[src/rtl/li_expander.sv]
// Load-immediate expander: turns a 32-bit constant into one or two MIPS I-type
// instructions (ADDIU / ORI / LUI, or LUI followed by ORI) with a valid/ready handshake on each side.
module li_expander (
   input  logic        clk,
   input  logic        rst_n,
   input  logic        flush,
   input  logic        in_valid,
   output logic        in_ready,
   input  logic [4:0]  in_rt,
   input  logic [31:0] in_value,
   output logic        out_valid,
   input  logic        out_ready,
   output logic [31:0] out_instr,
   output logic        out_last
);

   localparam logic [1:0] IDLE   = 2'd0;
   localparam logic [1:0] EMIT_A = 2'd1;
   localparam logic [1:0] EMIT_B = 2'd2;

   localparam logic [5:0] OP_ADDIU = 6'h09;
   localparam logic [5:0] OP_ORI   = 6'h0D;
   localparam logic [5:0] OP_LUI   = 6'h0F;

   logic [1:0]  state_reg, state_next;
   logic        valid_reg, valid_next;
   logic [31:0] instr_reg, instr_next;
   logic        last_reg, last_next;
   logic [4:0]  rt_reg, rt_next;
   logic [15:0] lo_reg, lo_next;

   logic [15:0] in_hi, in_lo;
   logic        sign_fits;
   logic [31:0] first_word;
   logic        first_last;

   assign in_hi     = in_value[31:16];
   assign in_lo     = in_value[15:0];
   assign sign_fits = (in_value[31:15] == 17'h00000) || (in_value[31:15] == 17'h1FFFF);

   // Priority: sign-extended ADDIU, zero-extended ORI, bare LUI, then LUI+ORI pair.
   always_comb begin
      first_word = {OP_LUI, 5'd0, in_rt, in_hi};
      first_last = 1'b1;
      if (sign_fits) begin
         first_word = {OP_ADDIU, 5'd0, in_rt, in_lo};
      end else if (in_hi == 16'h0000) begin
         first_word = {OP_ORI, 5'd0, in_rt, in_lo};
      end else if (in_lo != 16'h0000) begin
         first_last = 1'b0;
      end
   end

   always_comb begin
      state_next = state_reg;
      valid_next = valid_reg;
      instr_next = instr_reg;
      last_next  = last_reg;
      rt_next    = rt_reg;
      lo_next    = lo_reg;
      if (flush) begin
         state_next = IDLE;
         valid_next = 1'b0;
      end else begin
         case (state_reg)
            IDLE: begin
               if (in_valid) begin
                  state_next = EMIT_A;
                  valid_next = 1'b1;
                  instr_next = first_word;
                  last_next  = first_last;
                  rt_next    = in_rt;
                  lo_next    = in_lo;
               end
            end
            EMIT_A: begin
               if (out_ready) begin
                  if (last_reg) begin
                     state_next = IDLE;
                     valid_next = 1'b0;
                  end else begin
                     state_next = EMIT_B;
                     instr_next = {OP_ORI, rt_reg, rt_reg, lo_reg};
                     last_next  = 1'b1;
                  end
               end
            end
            EMIT_B: begin
               if (out_ready) begin
                  state_next = IDLE;
                  valid_next = 1'b0;
               end
            end
            default: begin
               state_next = IDLE;
               valid_next = 1'b0;
            end
         endcase
      end
   end

   always_ff @(posedge clk or negedge rst_n) begin
      if (!rst_n) begin
         state_reg <= IDLE;
         valid_reg <= 1'b0;
         instr_reg <= 32'h0;
         last_reg  <= 1'b0;
         rt_reg    <= 5'd0;
         lo_reg    <= 16'h0;
      end else begin
         state_reg <= state_next;
         valid_reg <= valid_next;
         instr_reg <= instr_next;
         last_reg  <= last_next;
         rt_reg    <= rt_next;
         lo_reg    <= lo_next;
      end
   end

   assign in_ready  = (state_reg == IDLE);
   assign out_valid = valid_reg;
   assign out_instr = instr_reg;
   assign out_last  = last_reg;

endmodule

[config.mk]
export PLATFORM = asap7
export DESIGN_NAME = li_expander
export DESIGN_NICKNAME = d
export VERILOG_FILES = /design/src/rtl/li_expander.sv
export SDC_FILE = /design/constraint.sdc
export NUM_CORES = 1
export LEC_CHECK = 0
export BUFFER_PORTS_ARGS = -buffer_cell BUFx2_ASAP7_75t_R
export CORE_ASPECT_RATIO = 1.1
export CORE_UTILIZATION = 40
export CORNER = BC
export DETAILED_ROUTE_END_ITERATION = 8
export PLACE_DENSITY = 0.68
export SLEW_MARGIN = 15
export SYNTH_ARGS = -nofsm -noshare
export SYNTH_HDL_FRONTEND = slang
export SYNTH_SLANG_ARGS = --single-unit
[constraint.sdc]
# times in ps, capacitances in fF
create_clock -name clk -period 352 [get_ports clk]
set_input_delay 17.6 -clock clk [delete_from_list [all_inputs] [get_ports clk]]
set_output_delay 17.6 -clock clk [all_outputs]
set_load 1 [all_outputs]
[asap7_excerpts/config.mk]
# From asap7/config.mk (excerpt)
# The design's config.mk overrides what is set with ?=.
export DONT_USE_CELLS          = *x1p*_ASAP7* *xp*_ASAP7*
export DONT_USE_CELLS          += SDF* ICG*
export PLACE_DENSITY ?= 0.60
export MIN_ROUTING_LAYER       ?= M2
export MIN_CLK_ROUTING_LAYER   ?= M4
export MAX_ROUTING_LAYER       ?= M7
[asap7_excerpts/tech.lef]
# From asap7/lef/asap7_tech_1x_201209.lef (excerpt)
LAYER M1
  TYPE ROUTING ;
  DIRECTION VERTICAL ;
  PITCH 0.036 ;
  WIDTH 0.018 ;
END M1
LAYER M2
  TYPE ROUTING ;
  DIRECTION HORIZONTAL ;
  WIDTH 0.018 ;
  PITCH 0.045 0.036 ;
END M2
LAYER M3
  TYPE ROUTING ;
  DIRECTION VERTICAL ;
  PITCH 0.036 ;
  WIDTH 0.018 ;
END M3
LAYER M4
  TYPE ROUTING ;
  DIRECTION HORIZONTAL ;
  PITCH 0.048 ;
  WIDTH 0.024 ;
END M4
LAYER M5
  TYPE ROUTING ;
  DIRECTION VERTICAL ;
  PITCH 0.048 ;
  WIDTH 0.024 ;
END M5
LAYER M6
  TYPE ROUTING ;
  DIRECTION HORIZONTAL ;
  PITCH 0.064 ;
  WIDTH 0.032 ;
END M6
LAYER M7
  TYPE ROUTING ;
  DIRECTION VERTICAL ;
  PITCH 0.064 ;
  WIDTH 0.032 ;
  TYPE ROUTING ;
  DIRECTION VERTICAL ;
END M7
# From asap7/lef/asap7sc7p5t_28_R_1x_220121a.lef (excerpt)
SITE asap7sc7p5t
  CLASS CORE ;
  SIZE 0.054 BY 0.270 ;
END asap7sc7p5t
[asap7_excerpts/setRC.tcl]
# From asap7/setRC.tcl (excerpt)
# Resistance in kohm and capacitance in fF, per um of wire. Final timing uses extracted values instead.
set_layer_rc -layer M2 -resistance 4.62311E-02 -capacitance 1.84542E-01
set_layer_rc -layer M3 -resistance 3.63251E-02 -capacitance 1.53955E-01
set_layer_rc -layer M4 -resistance 2.03083E-02 -capacitance 1.89434E-01
set_layer_rc -layer M5 -resistance 1.93005E-02 -capacitance 1.71593E-01
set_layer_rc -layer M6 -resistance 1.18619E-02 -capacitance 1.76146E-01
set_layer_rc -layer M7 -resistance 1.25311E-02 -capacitance 1.47030E-01
set_wire_rc -signal -resistance 3.23151E-02 -capacitance 1.73323E-01
set_wire_rc -clock -resistance 5.13971E-02 -capacitance 1.44549E-01
[asap7_excerpts/cells.lib]
/* An excerpt, not the whole library; the values are those that the flow read. Cells: for some kinds
   of gate, the type with the most instances after synthesis (run 1). It also covers part of the
   worst setup path after layout (run 1). Some of that path's arcs have their delay table, with only
   the index points near the path's slews and loads. Of an arc's conditions, only those that set its
   delay on the path are kept. All files have the units and conditions of the first. Everything else
   is left out. */
/* asap7/lib/NLDM/asap7sc7p5t_AO_RVT_FF_nldm_211120.lib.gz */
library (asap7sc7p5t_AO_RVT_FF_nldm_211120) {
  delay_model : table_lookup;
  capacitive_load_unit (1,ff);
  leakage_power_unit : "1pW";
  time_unit : "1ps";
  voltage_unit : "1V";
  input_threshold_pct_fall : 50;
  input_threshold_pct_rise : 50;
  nom_temperature : 0;
  nom_voltage : 0.77;
  output_threshold_pct_fall : 50;
  output_threshold_pct_rise : 50;
  slew_lower_threshold_pct_fall : 10;
  slew_lower_threshold_pct_rise : 10;
  slew_upper_threshold_pct_fall : 90;
  slew_upper_threshold_pct_rise : 90;
  operating_conditions (PVT_0P77V_0C) {
    process : 1;
    temperature : 0;
    voltage : 0.77;
  }
  lu_table_template (delay_template_7x7_x1) {
    variable_1 : input_net_transition;
    variable_2 : total_output_net_capacitance;
  }
  cell (AO21x1_ASAP7_75t_R) {
    area : 0.08748;
    leakage_power () {
      value : 82.0151;
    }
    pin (Y) {
      direction : output;
      function : "(A1 * A2) + (B)";
    }
    pin (A1) {
      direction : input;
      capacitance : 0.620008;
    }
    pin (A2) {
      direction : input;
      capacitance : 0.634173;
    }
    pin (B) {
      direction : input;
      capacitance : 0.634463;
    }
  }
  cell (AO221x2_ASAP7_75t_R) {
    area : 0.16038;
    pin (Y) {
      direction : output;
      function : "(A1 * A2) + (B1 * B2) + (C)";
      timing () {
        related_pin : "C";
        timing_sense : positive_unate;
        timing_type : combinational;
        when : "(A1 * !A2 * !B1 * !B2)";
        cell_rise (delay_template_7x7_x1) {
          index_1 ("10, 20");
          index_2 ("1.44, 2.88");
          values ( \
            "17.3737, 19.8283", \
            "20.392, 22.8311" \
          );
        }
      }
    }
    pin (A1) {
      direction : input;
      capacitance : 0.523944;
    }
    pin (A2) {
      direction : input;
      capacitance : 0.489429;
    }
    pin (B1) {
      direction : input;
      capacitance : 0.570629;
    }
    pin (B2) {
      direction : input;
      capacitance : 0.537131;
    }
    pin (C) {
      direction : input;
      capacitance : 0.533998;
    }
  }
}
/* asap7/lib/NLDM/asap7sc7p5t_INVBUF_RVT_FF_nldm_220122.lib.gz */
library (asap7sc7p5t_INVBUF_RVT_FF_nldm_211120) {
  lu_table_template (delay_template_7x7_x1) {
    variable_1 : input_net_transition;
    variable_2 : total_output_net_capacitance;
  }
  cell (BUFx3_ASAP7_75t_R) {
    area : 0.08748;
    pin (Y) {
      direction : output;
      function : "A";
      timing () {
        related_pin : "A";
        timing_sense : positive_unate;
        timing_type : combinational;
        cell_rise (delay_template_7x7_x1) {
          index_1 ("5, 10, 20");
          index_2 ("11.52, 23.04");
          values ( \
            "21.4832, 31.7658", \
            "22.9715, 33.2555", \
            "25.6585, 35.9459" \
          );
        }
      }
    }
    pin (A) {
      direction : input;
      capacitance : 0.693513;
    }
  }
  cell (INVx1_ASAP7_75t_R) {
    area : 0.04374;
    leakage_power () {
      value : 32.6162;
    }
    pin (Y) {
      direction : output;
      function : "!A";
    }
    pin (A) {
      direction : input;
      capacitance : 0.683716;
    }
  }
}
/* asap7/lib/NLDM/asap7sc7p5t_OA_RVT_FF_nldm_211120.lib.gz */
library (asap7sc7p5t_OA_RVT_FF_nldm_211120) {
  lu_table_template (delay_template_7x7_x1) {
    variable_1 : input_net_transition;
    variable_2 : total_output_net_capacitance;
  }
  cell (OA22x2_ASAP7_75t_R) {
    area : 0.1458;
    pin (Y) {
      direction : output;
      function : "(A1 * B1) + (A1 * B2) + (A2 * B1) + (A2 * B2)";
      timing () {
        related_pin : "B2";
        timing_sense : positive_unate;
        timing_type : combinational;
        when : "(A1 * !A2 * !B1)";
        cell_rise (delay_template_7x7_x1) {
          index_1 ("20, 40, 80");
          index_2 ("23.04, 46.08");
          values ( \
            "49.3106, 79.6441", \
            "52.2879, 82.6236", \
            "56.5531, 86.9845" \
          );
        }
      }
    }
    pin (A1) {
      direction : input;
      capacitance : 0.610814;
    }
    pin (A2) {
      direction : input;
      capacitance : 0.649591;
    }
    pin (B1) {
      direction : input;
      capacitance : 0.563203;
    }
    pin (B2) {
      direction : input;
      capacitance : 0.618206;
    }
  }
}
/* asap7/lib/NLDM/asap7sc7p5t_SIMPLE_RVT_FF_nldm_211120.lib.gz */
library (asap7sc7p5t_SIMPLE_RVT_FF_nldm_250407) {
  lu_table_template (delay_template_7x7) {
    variable_1 : input_net_transition;
    variable_2 : total_output_net_capacitance;
  }
  cell (AND2x2_ASAP7_75t_R) {
    area : 0.08748;
    pin (Y) {
      direction : output;
      function : "(A * B)";
      timing () {
        related_pin : "A";
        timing_sense : positive_unate;
        timing_type : combinational;
        cell_rise (delay_template_7x7) {
          index_1 ("10, 20, 40");
          index_2 ("1.44, 2.88, 5.76");
          values ( \
            "15.6383, 18.1461, 22.4705", \
            "17.3846, 19.9057, 24.2429", \
            "19.8962, 22.4671, 26.8813" \
          );
        }
      }
    }
    pin (A) {
      direction : input;
      capacitance : 0.565527;
    }
    pin (B) {
      direction : input;
      capacitance : 0.577011;
    }
  }
}
/* asap7/lib/NLDM/asap7sc7p5t_SEQ_RVT_FF_nldm_220123.lib */
library (asap7sc7p5t_SEQ_RVT_FF_nldm_220123) {
  lu_table_template (delay_template_7x7) {
    variable_1 : input_net_transition;
    variable_2 : total_output_net_capacitance;
  }
  cell (DFFASRHQNx1_ASAP7_75t_R) {
    area : 0.37908;
    leakage_power () {
      value : 190.671;
    }
    pin (QN) {
      direction : output;
      function : "IQN";
      timing () {
        related_pin : "CLK";
        timing_sense : non_unate;
        timing_type : rising_edge;
        cell_rise (delay_template_7x7) {
          index_1 ("10, 20, 40, 80");
          index_2 ("2.88, 5.76");
          values ( \
            "47.8334, 57.5094", \
            "50.5411, 60.2201", \
            "54.4694, 64.1477", \
            "59.6159, 69.2883" \
          );
        }
      }
    }
    pin (CLK) {
      direction : input;
      capacitance : 0.503152;
    }
    pin (D) {
      direction : input;
      capacitance : 0.623429;
    }
    pin (RESETN) {
      direction : input;
      capacitance : 0.802909;
    }
    pin (SETN) {
      direction : input;
      capacitance : 1.16446;
    }
    ff (IQN,IQNN) {
      clear : "!SETN";
      clocked_on : "CLK";
      next_state : "!D";
      preset : "!RESETN";
    }
  }
}
* Word level (Yosys, flattened, before mapping)
Index checks and enable logic that the tools add are counted. W data, S select, Z words.
Word-level totals: register bits after elaboration 57, logic and storage cells 52, bits of input ports 42, output and inout port bits 35
Operators by class: reduce and logical (&&, ||, !) cells 11, multiplexer cells 24, bitwise logic cells 1, equal/unequal tests 10
Operator list (count):
- $mux W32 | 3
- $pmux W32 S2 | 1
- $mux W29 | 1
- $mux W28 | 1
- $eq A17 B17 Y1 const B | 1
- $logic_not A17 Y1 | 1
- $logic_not A16 Y1 | 1
- $reduce_bool A16 Y1 | 1
- $ne A3 B3 Y1 const B | 4
- $mux W1 | 10
- $mux W2 | 5
- $reduce_and A4 Y1 | 2
- $ne A2 B2 Y1 const B | 3
- $pmux W2 S3 | 1
- $reduce_and A3 Y1 | 2
- $reduce_and A5 Y1 | 1
- $pmux W1 S3 | 1
- $eq A2 B1 Y1 const B | 1
- $eq A2 B2 Y1 const B | 1
- $logic_not A2 Y1 | 1
- $pmux W1 S2 | 1
- $reduce_bool A2 Y1 | 1
- $logic_or A1 B1 Y1 | 1
- $not A1 Y1 | 1

* Logic depth before layout (Yosys ltp)
Gate-level depths: netlist (run 1).
depth in word-level cells 6, mapped depth 7, gate-level depth less buffers 5

* Least setup slack after synthesis (run 1)
Ideal clock, no wire load.
path type reg2reg, start reg state_reg[0], end reg instr_reg[10], in the netlist out_instr[10], library setup time 14.8 ps, slack 151.4 ps, data required time 337.2 ps, buffers on the path 2, cell stages (with the launch flop) 8, arrival time 185.8 ps, clock period less this slack 200.6 ps, cell sequence DFFASRHQNx1 INVx1 AND4x1 OA22x2 BUFx2 BUFx2 AND4x1 AO221x2
Between the ends: longest elaborated chain between the ends 3, elaborated cells on any way between the ends 8, those cells by class 4 x eq/ne; 1 x mux; 3 x reduce/logical
RTL lines:
- from (decl) | RTL line 25 | logic [1:0] state_reg, state_next;
- from (signal assigned) | RTL line 111 | state_reg <= state_next;
- $eq A2 B1 Y1 or $logic_not A2 Y1 (tied branches) | RTL line 65 | case (state_reg)
- $ne A2 B2 Y1 (no source line) or $reduce_bool A2 Y1 (tied branches)
- $reduce_and A5 Y1 (no source line)
- to (signal assigned) | RTL line 113 | instr_reg <= instr_next;
- to (decl) | RTL line 27 | logic [31:0] instr_reg, instr_next;
Several ways; a longest one is shown, not always the timed one. A chain may end at the register's enable or synchronous reset.

* Worst setup path in the final report (run 1)
start reg state_reg[0], end reg instr_reg[8], in the netlist out_instr[8]
Same word-level chain as after synthesis.

* Cells and area after synthesis (run 1), for the excerpt's cell types
Instances and area:
- INVx1 | count 57, area of all instances 2.493 µm²
- DFFASRHQNx1 | count 54, area of all instances 20.470 µm²
- AO21x1 | count 26, area of all instances 2.274 µm²
- AND2x2 | count 17, area of all instances 1.487 µm²
- AO221x2 | count 7, area of all instances 1.123 µm²
- BUFx3 | count 2, area of all instances 0.175 µm²
- OA22x2 | count 1, area of all instances 0.146 µm²
- other types (23) | count 125, area of all instances 13.209 µm²
- all cells | count 289, area of all instances 41.378 µm²

* Slew, load and delay along the final worst setup path (run 1)
With extracted wires. A load is pins plus wire; the timer also models wire resistance, so a delay can differ from the table's value at that load.
Start of the path: path type reg2reg, clock arrival at the launching flip-flop 42.1 ps
Arc by arc:
- DFFASRHQNx1 | timing arc CLK to QN, edges rise to rise, wire delay to the input 0.0 ps, slew at the input 34.1 ps, output load 2.90 fF, cell delay 53.3 ps
- AND2x2 | timing arc A to Y, edges rise to rise, wire delay to the input 0.2 ps, slew at the input 27.8 ps, output load 2.75 fF, cell delay 20.6 ps
- AND3x1 | timing arc C to Y, edges rise to rise, wire delay to the input 0.2 ps, slew at the input 12.6 ps, output load 1.57 fF, cell delay 21.1 ps
- BUFx3 | timing arc A to Y, edges rise to rise, wire delay to the input 0.1 ps, slew at the input 14.2 ps, output load 21.25 fF, cell delay 30.0 ps
- OA22x2 | timing arc B2 to Y, edges rise to rise, wire delay to the input 1.4 ps, slew at the input 50.0 ps, output load 29.24 fF, cell delay 57.8 ps
- AND4x1 | timing arc D to Y, edges rise to rise, wire delay to the input 7.2 ps, slew at the input 99.6 ps, output load 0.81 fF, cell delay 27.9 ps
- AO221x2 | timing arc C to Y, edges rise to rise, wire delay to the input 0.1 ps, slew at the input 11.8 ps, output load 0.68 fF, cell delay 16.6 ps
End of the path: arrival time 278.5 ps, data required time 381.8 ps, slack 103.4 ps

==> impl_metrics.csv, run 1 <==
group,metric,value,unit
pwr,vdd_drop_max,0.00318,V
pwr,p_total,0.000593,W
yosys,async_reset_ff_share,100,%
route,wl_m3,498,um
die,floorplan.die_area,148,um2
route,drt-initial-drc-count,116,
cells_and_area,final_nets,482,
global_route,grt_max_degree,55,
global_route,grt_first_pass_wirelength,1570,um
timing,finalSetupViolations,0,
placed_design,port_buffers,74,
cells_and_area,area_growth,28.4,%
placed_design,gp_congestion,0.547,
cells_and_area,largest_register_ff_count,29,
critical_path,required,382,ps
clocking,cts_tree,"done",
route,route.layer.m2.wl,358,um
clocking,clkTransAtPathRegs,34,ps
route,post-route-drc-count,0,
yosys,syn-instance-count,289,
yosys,synth.most_common_cell,"INVx1",
yosys,yosysTopAreaCellShare,49.5,%
yosys,synth_area,41.4,um2
critical_path,cpMaxStageDelayCell,"OA22x2",
critical_path,r2r-start,"state_reg[0]",
timing,finalHoldViolCount,0,
timing,layout_min_cycle_time,249,ps
yosys,synth.avg_cell_area,0.143,um2
clocking,clk_latency,44,ps
yosys,synth-seq-cells,54,
timing,relSlewSlack,38.4,%
pwr,powerDensity,11200,mW/mm2
timing,worstMarginPinSlew,197,ps
clocking,root_buffer,"BUFx2",
cells_and_area,drive_gt1_share,37.4,%
cells_and_area,fillCellCount,558,
yosys,synthFlopType,"DFFASRHQNx1",
critical_path,critPathKind,"flop to flop",
critical_path,crit_chain,"AND2x2, AND3x1, BUFx3, OA22x2, AND4x1, AO221x2",
global_route,gr-total-overflow,0,
die,die_w,11.7,um
placed_design,dpl.hpwl,707,um
route,drt-total-wl,1010,um
pwr,p_leak,22.7,nW
die,core_area,102,um2
critical_path,worstSetupStartpointType,"flop",
critical_path,rr_worst_depth,6,
min_path,hp-class,"primary input to async pin",
clocking,cts.htree.levels,2,
clocking,post-cts-setup-buffers,0,
clocking,ctsResizeCount,0,
yosys,ys_seq_area_share,49.5,%
critical_path,path_buf_inv,1,
clocking,postCtsHoldBufs,32,
timing,fin_setup_tns,0,ps
die,row_count,39,
route,wl_per_cell,1.94,um
critical_path,end_kind,"flop",
clocking,ctsLongestPathBuffers,2,
global_route,grt_use_total,8.16,%
timing,fmax,4020,MHz
cells_and_area,seqCellArea,20.5,um2
route,first_pass_iters,4,
global_route,first_global_vias,3293,
critical_path,crit_fanout,28,
yosys,synthTopCellsByCount,"57 x INVx1, 54 x DFFASRHQNx1, 26 x AO21x1",
critical_path,crit_family,"compound AO/OA/AOI/OAI gates",
die,io_pins,77,
critical_path,cpPeakStageDelay,58,ps
timing,clock_skew,4.19,ps
cells_and_area,multi_input_area,16.6,um2
yosys,synth-warning-count,1,
placed_design,placed_cell_area,50.1,um2
critical_path,arrival,278,ps
die,die_y,12.7,um
critical_path,rrSetupSlack,103,ps
cells_and_area,final_util,52.2,%
yosys,synthTopCellsByArea,"DFFASRHQNx1 49%, INVx1 6.0%, AO21x1 5.5%",
clocking,cts_buffers,5,
route,route.m4.wl,95,um
flow_run,cap_violations,0,
route,vias,3447,
route,viasPerCell,6.64,
cells_and_area,n_antenna_cell,0,
clocking,cts.sinks,54,
timing,period_share,70.6,%
yosys,yosys.area.top_type,"DFFASRHQNx1",
timing,rsz0062_at_grt,"false",
yosys,yosysUniqueCellTypes,30,
timing,whs,2.31,ps
cells_and_area,fin_area,53.1,um2
route,drtAntennaViolNets,0,
run_status,status,"completed",
timing,slew_viol_final,0,
critical_path,r2r_end,"out_instr[8]",
die,start_util,40.7,%
worst register-to-register path: stages, from the launching register on:
cell         delay [ps]
DFFASRHQNx1          53
AND2x2               21
AND3x1               21
BUFx3                30
OA22x2               59
AND4x1               35
AO221x2              17
cells in the final DEF, fill, tap and decap left out, types with 8 or more instances in the layout:
| cell | count |
|---|---|
| INVx1 | 57 |
| AO32x1 | 13 |
| NAND2x1 | 8 |
| DFFASRHQNx1 | 54 |
| AO21x1 | 26 |
| NOR2x1 | 10 |
| BUFx2 | 115 |
| AND2x2 | 17 |
| TIEHIx1 | 54 |
| AND4x1 | 15 |
metrics by stage:
stage                     setup WS (ps)  std cells
after global routing               95.6        519
after detailed placement            113        477
final                               103        519
after floorplan                     151        343
after global placement              116        477
after CTS                           106        517
report_power, final:
part           leakage, nW  switching (W)  internal [W]
Clock                0.353      0.0000728     0.0000284
Combinational         16.2       0.000101      0.000105
Sequential            6.15      0.0000269      0.000258
metal layers:
layer	part of all wire (%)	GRT usage, %	vias up
M1	-	-	1261
M2	36	18.2	1867
M3	50	16.5	256
M4	9.5	2.04	63
M5	5.3	3.25	0
M6	0	0	0
M7	0	0	-
layout make-up:
cell class | count | share of cell area [%]
multi-input combinational | 154 | 31.3
clock buffer | 7 | 0.961
tie | 56 | 4.61
timing repair buffer | 112 | 15.5
inverter | 57 | 4.69
tap | 78 | 4.28
clock inverter | 1 | 0.137
sequential | 54 | 38.5
worst max path at each step:
stage                       from             to  slack, ps  cells after the start
finish              state_reg[0]   out_instr[8]        103                      6
global route        state_reg[0]   out_instr[7]         96                      5
CTS                 state_reg[0]   out_instr[8]        106                      5
detailed placement  state_reg[0]   out_instr[7]        113                      5
global placement    state_reg[0]   out_instr[7]        116                      6
floorplan           state_reg[0]  out_instr[10]        151                      7
cells by family (layout without fill, tap and decap cells):
| kind of cell | count (synthesis) | count (layout) | synth area share, % |
|---|---|---|---|
| flops | 54 | 54 | 49.5 |
| simple gates | 72 | 72 | 16.5 |
| buf+inv | 79 | 177 | 10.1 |
| other cells | 2 | 56 | 0.211 |
| compound gates | 82 | 82 | 23.6 |
Note: power is estimated with default switching activity, not from simulation.
==> run 2: changes to the inputs <==
PLACE_DENSITY = 0.7   (was 0.68)
clock period = 220 ps   (was 352 ps; I/O delays follow)
==> run 2 against run 1 <==
Compared with the run above:
- clock skew up 0.94 ps
- first-iteration DRC count down 14%
- clock-buffer cell count up 1
- wire length up 3.7%
- clock power up 100%
- power up 70%
- cell count up 6.9%
- hold slack about the same
- sequential share of layout area down 2.1 points
- critical path type unchanged
- largest cell class unchanged
- largest power group unchanged
==> impl_metrics.csv, run 2 (synthesized netlist as in run 1, its figures left out) <==
group,metric,value,unit
run_status,status,"completed",
placed_design,dpl.hpwl,726,um
critical_path,crit_fanout,15,
critical_path,cp-startpoint,"state_reg[0]",
critical_path,arrival,256,ps
timing,fmax,4760,MHz
placed_design,placedCellCount,483,
cells_and_area,area_growth,35.8,%
cells_and_area,n_antenna_cell,0,
timing,relSlewSlack,61.3,%
placed_design,place_ws,16.0,ps
pwr,p_leak,25.1,nW
die,core_area,102,um2
critical_path,crit_family,"compound AO/OA/AOI/OAI gates",
clocking,cts.htree.levels,2,
timing,slew_viol_final,0,
route,wl_per_cell,1.88,um
critical_path,worstSetupStartpointType,"flop",
critical_path,crit_chain,"INVx1, AND4x1, OA22x2, BUFx6f, OA222x2, INVx1",
placed_design,gp_congestion,0.552,
critical_path,path_buf_inv,3,
cells_and_area,drive_gt1_share,42.1,%
global_route,first_global_vias,3382,
clocking,ctsResizeCount,0,
route,first_pass_iters,5,
route,drt-total-wl,1040,um
critical_path,cpMostUsedCell,"INVx1",
route,vias,3664,
critical_path,required,266,ps
clocking,clkTransAtPathRegs,34,ps
min_path,min_path_cells,4,
clocking,cts.sinks,54,
critical_path,end_kind,"flop",
clocking,clk_latency,44,ps
timing,fin_setup_tns,0,ps
flow_run,cap_violations,0,
timing,period_share,95.4,%
cells_and_area,final-instance-count-excl-fill,555,
clocking,ctsLongestPathBuffers,2,
critical_path,cpPeakStageDelay,53,ps
timing,worstMarginPinSlew,124,ps
critical_path,rr_worst_depth,6,
placed_design,port_buffers,74,
critical_path,r2r_end,"out_instr[19]",
timing,layout_min_cycle_time,210,ps
cells_and_area,layout_commonest_cell,"BUFx2",
route,post-route-drc-count,0,
global_route,grt_max_degree,46,
cells_and_area,final_nets,518,
die,floorplan.die_area,148,um2
die,row_count,39,
route,drtAntennaViolNets,0,
timing,whs,2.32,ps
critical_path,cp.depth,6,
clocking,root_buffer,"BUFx2",
global_route,gr-total-overflow,0,
clocking,cts_buffers,5,
critical_path,rrSetupSlack,10,ps
clocking,post-cts-setup-buffers,0,
timing,timing.final.ws_setup,10.1,ps
clocking,cts_tree,"done",
clocking,postCtsHoldBufs,55,
pwr,powerDensity,17900,mW/mm2
pwr,vdd_drop_max,0.00626,V
route,drt-initial-drc-count,100,
timing,rsz0062_at_grt,"false",
cells_and_area,largest_register_ff_count,29,
timing,finalSetupViolations,0,
cells_and_area,mostFrequentLayoutCells,"144 x BUFx2, 57 x INVx1, 54 x DFFASRHQNx1, 54 x TIEHIx1, 26 x AO21x1",
route,viasPerCell,6.60,
critical_path,crit_end,"out_instr[19]",
die,die_y,12.7,um
timing,clock_skew,5.12,ps
critical_path,critPathKind,"flop to flop",
min_path,hp-class,"primary input to flop",
critical_path,r2r-start,"state_reg[0]",
cells_and_area,final_util,55.2,%
die,die_w,11.7,um
die,io_pins,77,
die,start_util,40.7,%
critical_path,cpMaxStageDelayCell,"DFFASRHQNx1",
global_route,grt_first_pass_wirelength,1620,um
global_route,grt_use_total,8.54,%
timing,finalHoldViolCount,0,
==> run 2: cell types whose count changed in the layout (fill, tap and decap cells not counted) <==
cell	delta
INVx3	-1
BUFx12	+1
BUFx6f	+2
BUFx2	+29
BUFx8	+1
BUFx3	+4
==> run 2: routing by layer <==
metal / up-vias / track usage, % / routed length, um
M1: 1333 / - / -
M2: 1933 / 18.6 / 343
M3: 320 / 17.1 / 513
M4: 78 / 2.23 / 116
M5: 0 / 4.16 / 69
M6: 0 / 0 / 0
M7: - / 0 / 0
==> run 2: tightest hold or removal path: stages <==
cell and delay, ps:
BUFx2 16, AO21x1 19, AOI21x1 9, AOI21x1 6
==> run 2: worst min path at each step <==
stage               slack (ps)        end       from
floorplan                   -6  lo_reg[0]      rst_n
global placement            27  rt_reg[0]   in_rt[0]
detailed placement          28  rt_reg[4]   in_rt[4]
CTS                        0.5  rt_reg[0]   in_rt[0]
global route               0.3  rt_reg[3]   in_rt[3]
finish                       2   out_last  out_ready
==> run 2: where the power goes <==
group	switching [W]	total (W)	internal, W
Combinational	0.000166	0.000348	0.000182
Clock	0.000114	0.000202	0.0000882
Sequential	0.0000436	0.000456	0.000413
Total	0.000324	0.00101	0.000683
==> run 2: final cells by class <==
cell class / count / area [um2]
multi-input cells: 154 / 16.6
fillers: 538 / 45.6
inverters: 57 / 2.49
tie cells: 56 / 2.45
repair buffers: 148 / 11.1
clock buffers: 8 / 0.846
well taps: 78 / 2.27
flip-flops and latches: 54 / 20.5
==> run 2: metrics by stage <==
step / instance area, um2 / total power [W]
finish: 56.2 / 0.00101
global route: 56.2 / 0.00104
CTS: 55.5 / 0.00101
detailed placement: 50.7 / 0.000788
global placement: 50.7 / 0.000785
floorplan: 43.7 / 0.000672
==> run 3: changes to the inputs <==
RECOVER_POWER = 50   (was not set)
==> run 3 against run 2 <==
Compared with the run above:
- clock skew about the same
- non-clock buffer count unchanged
- clock power is essentially flat
- register-to-register slack about the same
- cell count stayed put
- critical path type unchanged
- largest cell class unchanged
- highest routed layer unchanged
==> impl_metrics.csv, run 3 (synthesized netlist as in run 1, its figures left out) <==
group,metric,value,unit
clocking,ctsResizeCount,0,
route,drt-initial-drc-count,100,
critical_path,arrival,256,ps
critical_path,worstSetupStartpointType,"flop",
placed_design,placed_cell_area,50.7,um2
clocking,clk_latency,44,ps
cells_and_area,drive_gt1_share,42.1,%
min_path,hp-class,"primary input to flop",
placed_design,gp_congestion,0.552,
cells_and_area,fillCellCount,539,
placed_design,port_buffers,74,
die,io_pins,77,
timing,period_share,95.4,%
critical_path,crit_chain,"INVx1, AND4x1, OA22x2, BUFx6f, OA222x2, INVx1",
route,drt-total-wl,1040,um
flow_run,cap_violations,0,
global_route,grt_max_degree,46,
clocking,ctsLongestPathBuffers,2,
route,wl_m3,513,um
cells_and_area,area_growth,35.7,%
timing,fin_setup_tns,0,ps
critical_path,path_buf_inv,3,
timing,worstMarginPinSlew,124,ps
cells_and_area,layout_commonest_cell,"BUFx2",
cells_and_area,fin_area,56.1,um2
critical_path,required,266,ps
die,core_area,102,um2
route,drtAntennaViolNets,0,
route,wl_per_cell,1.88,um
clocking,cts.htree.levels,2,
die,start_util,40.7,%
run_status,status,"completed",
critical_path,cpMaxStageDelayCell,"DFFASRHQNx1",
timing,relSlewSlack,61.3,%
clocking,cts_buffers,5,
clocking,clkTransAtPathRegs,34,ps
critical_path,rrSetupSlack,10,ps
timing,fmax,4760,MHz
clocking,cts.sinks,54,
die,floorplan.die_area,148,um2
pwr,powerDensity,17900,mW/mm2
global_route,first_global_vias,3382,
timing,rsz0062_at_grt,"false",
route,route.m4.wl,116,um
timing,slew_viol_final,0,
critical_path,crit_family,"compound AO/OA/AOI/OAI gates",
critical_path,critPathKind,"flop to flop",
critical_path,cpMostUsedCell,"INVx1",
global_route,gr-total-overflow,0,
critical_path,crit_fanout,15,
die,die_w,11.7,um
clocking,root_buffer,"BUFx2",
route,viasPerCell,6.61,
cells_and_area,final-instance-count-excl-fill,555,
placed_design,dpl.hpwl,726,um
die,die_y,12.7,um
route,post-route-drc-count,0,
timing,finalSetupViolations,0,
cells_and_area,final_nets,518,
clocking,cts_tree,"done",
cells_and_area,n_antenna_cell,0,
placed_design,placedCellCount,483,
timing,layout_min_cycle_time,210,ps
die,row_count,39,
global_route,grt_first_pass_wirelength,1620,um
route,route.layer.m2.wl,343,um
pwr,vdd_drop_max,0.00626,V
cells_and_area,final_util,55.1,%
route,vias,3667,
critical_path,cpPeakStageDelay,53,ps
cells_and_area,largest_register_ff_count,29,
pwr,p_leak,25.0,nW
cells_and_area,mostFrequentLayoutCells,"145 x BUFx2, 57 x INVx1, 54 x DFFASRHQNx1, 54 x TIEHIx1, 26 x AO21x1",
critical_path,end_kind,"flop",
timing,clock_skew,5.12,ps
route,first_pass_iters,5,
timing,finalHoldViolCount,0,
global_route,grt_use_total,8.54,%
-- run 3: changes by cell type in the layout (fill, tap and decap cells not counted) --
cell | previous run | this run
BUFx2 | 144 | 145
BUFx6f | 2 | 1
-- run 3: path summary, 6_finish.rpt --
kind / endpoint / cells past startpoint / startpoint
hold / removal: out_last / 4 / out_ready
setup reg to reg: out_instr[19] / 6 / state_reg[0]
setup / recovery: out_instr[19] / 6 / state_reg[0]
hold reg to reg: out_instr[26] / 1 / out_instr[26]
min in group asynchronous: out_instr[23] / 5 / rst_n
max in group asynchronous: lo_reg[11] / 5 / rst_n
-- run 3: what timing repair did --
action	CTS	global route
hold buffers	55	9
setup buffers	0	0
endpoints found under the hold margin	79	11
-- run 3: worst reg2reg max path, delay by kind of cell (launching register included) --
family / cells / stage delay (ps)
AOI/OAI and AO/OA: 2 / 68
buffers and inverters: 3 / 60
DFF: 1 / 53
and+or+nand+nor: 1 / 30
-- run 3: stage by stage --
stage	power (W)	hold slack [ps]	setup slack, ps
after detailed placement	0.000788	27.8	16.0
final	0.00101	2.32	10.1
after global routing	0.00104	0.298	6.08
after floorplan	0.000672	-5.90	19.4
after global placement	0.000785	27.3	20.1
after CTS	0.00101	0.528	14.7
-- run 3: where the power goes --
| part | total (W) | switching [W] | internal (W) | leakage, nW |
|---|---|---|---|---|
| sequential | 0.000456 | 0.0000436 | 0.000413 | 6.15 |
| clock | 0.000202 | 0.000114 | 0.0000882 | 0.641 |
| combinational | 0.000347 | 0.000166 | 0.000181 | 18.2 |
| total | 0.00101 | 0.000324 | 0.000682 | 25.0 |
-- run 3: routing by layer --
metal | track usage (%) | up-vias | part of all wire (%)
M5 | 4.16 | 0 | 6.6
M7 | 0 | - | 0
M2 | 18.6 | 1936 | 33
M4 | 2.23 | 78 | 11
M6 | 0 | 0 | 0
M3 | 17.1 | 320 | 49
M1 | - | 1333 | -
-- run 3: final cells by class --
cell class / count / area (um2) / area share [%]
inverters: 57 / 2.49 / 4.44
tie cells: 56 / 2.45 / 4.36
repair buffers: 148 / 11.0 / 19.6
flip-flops and latches: 54 / 20.5 / 36.5
well taps: 78 / 2.27 / 4.05
clock buffers: 8 / 0.846 / 1.51
multi-input cells: 154 / 16.6 / 29.6
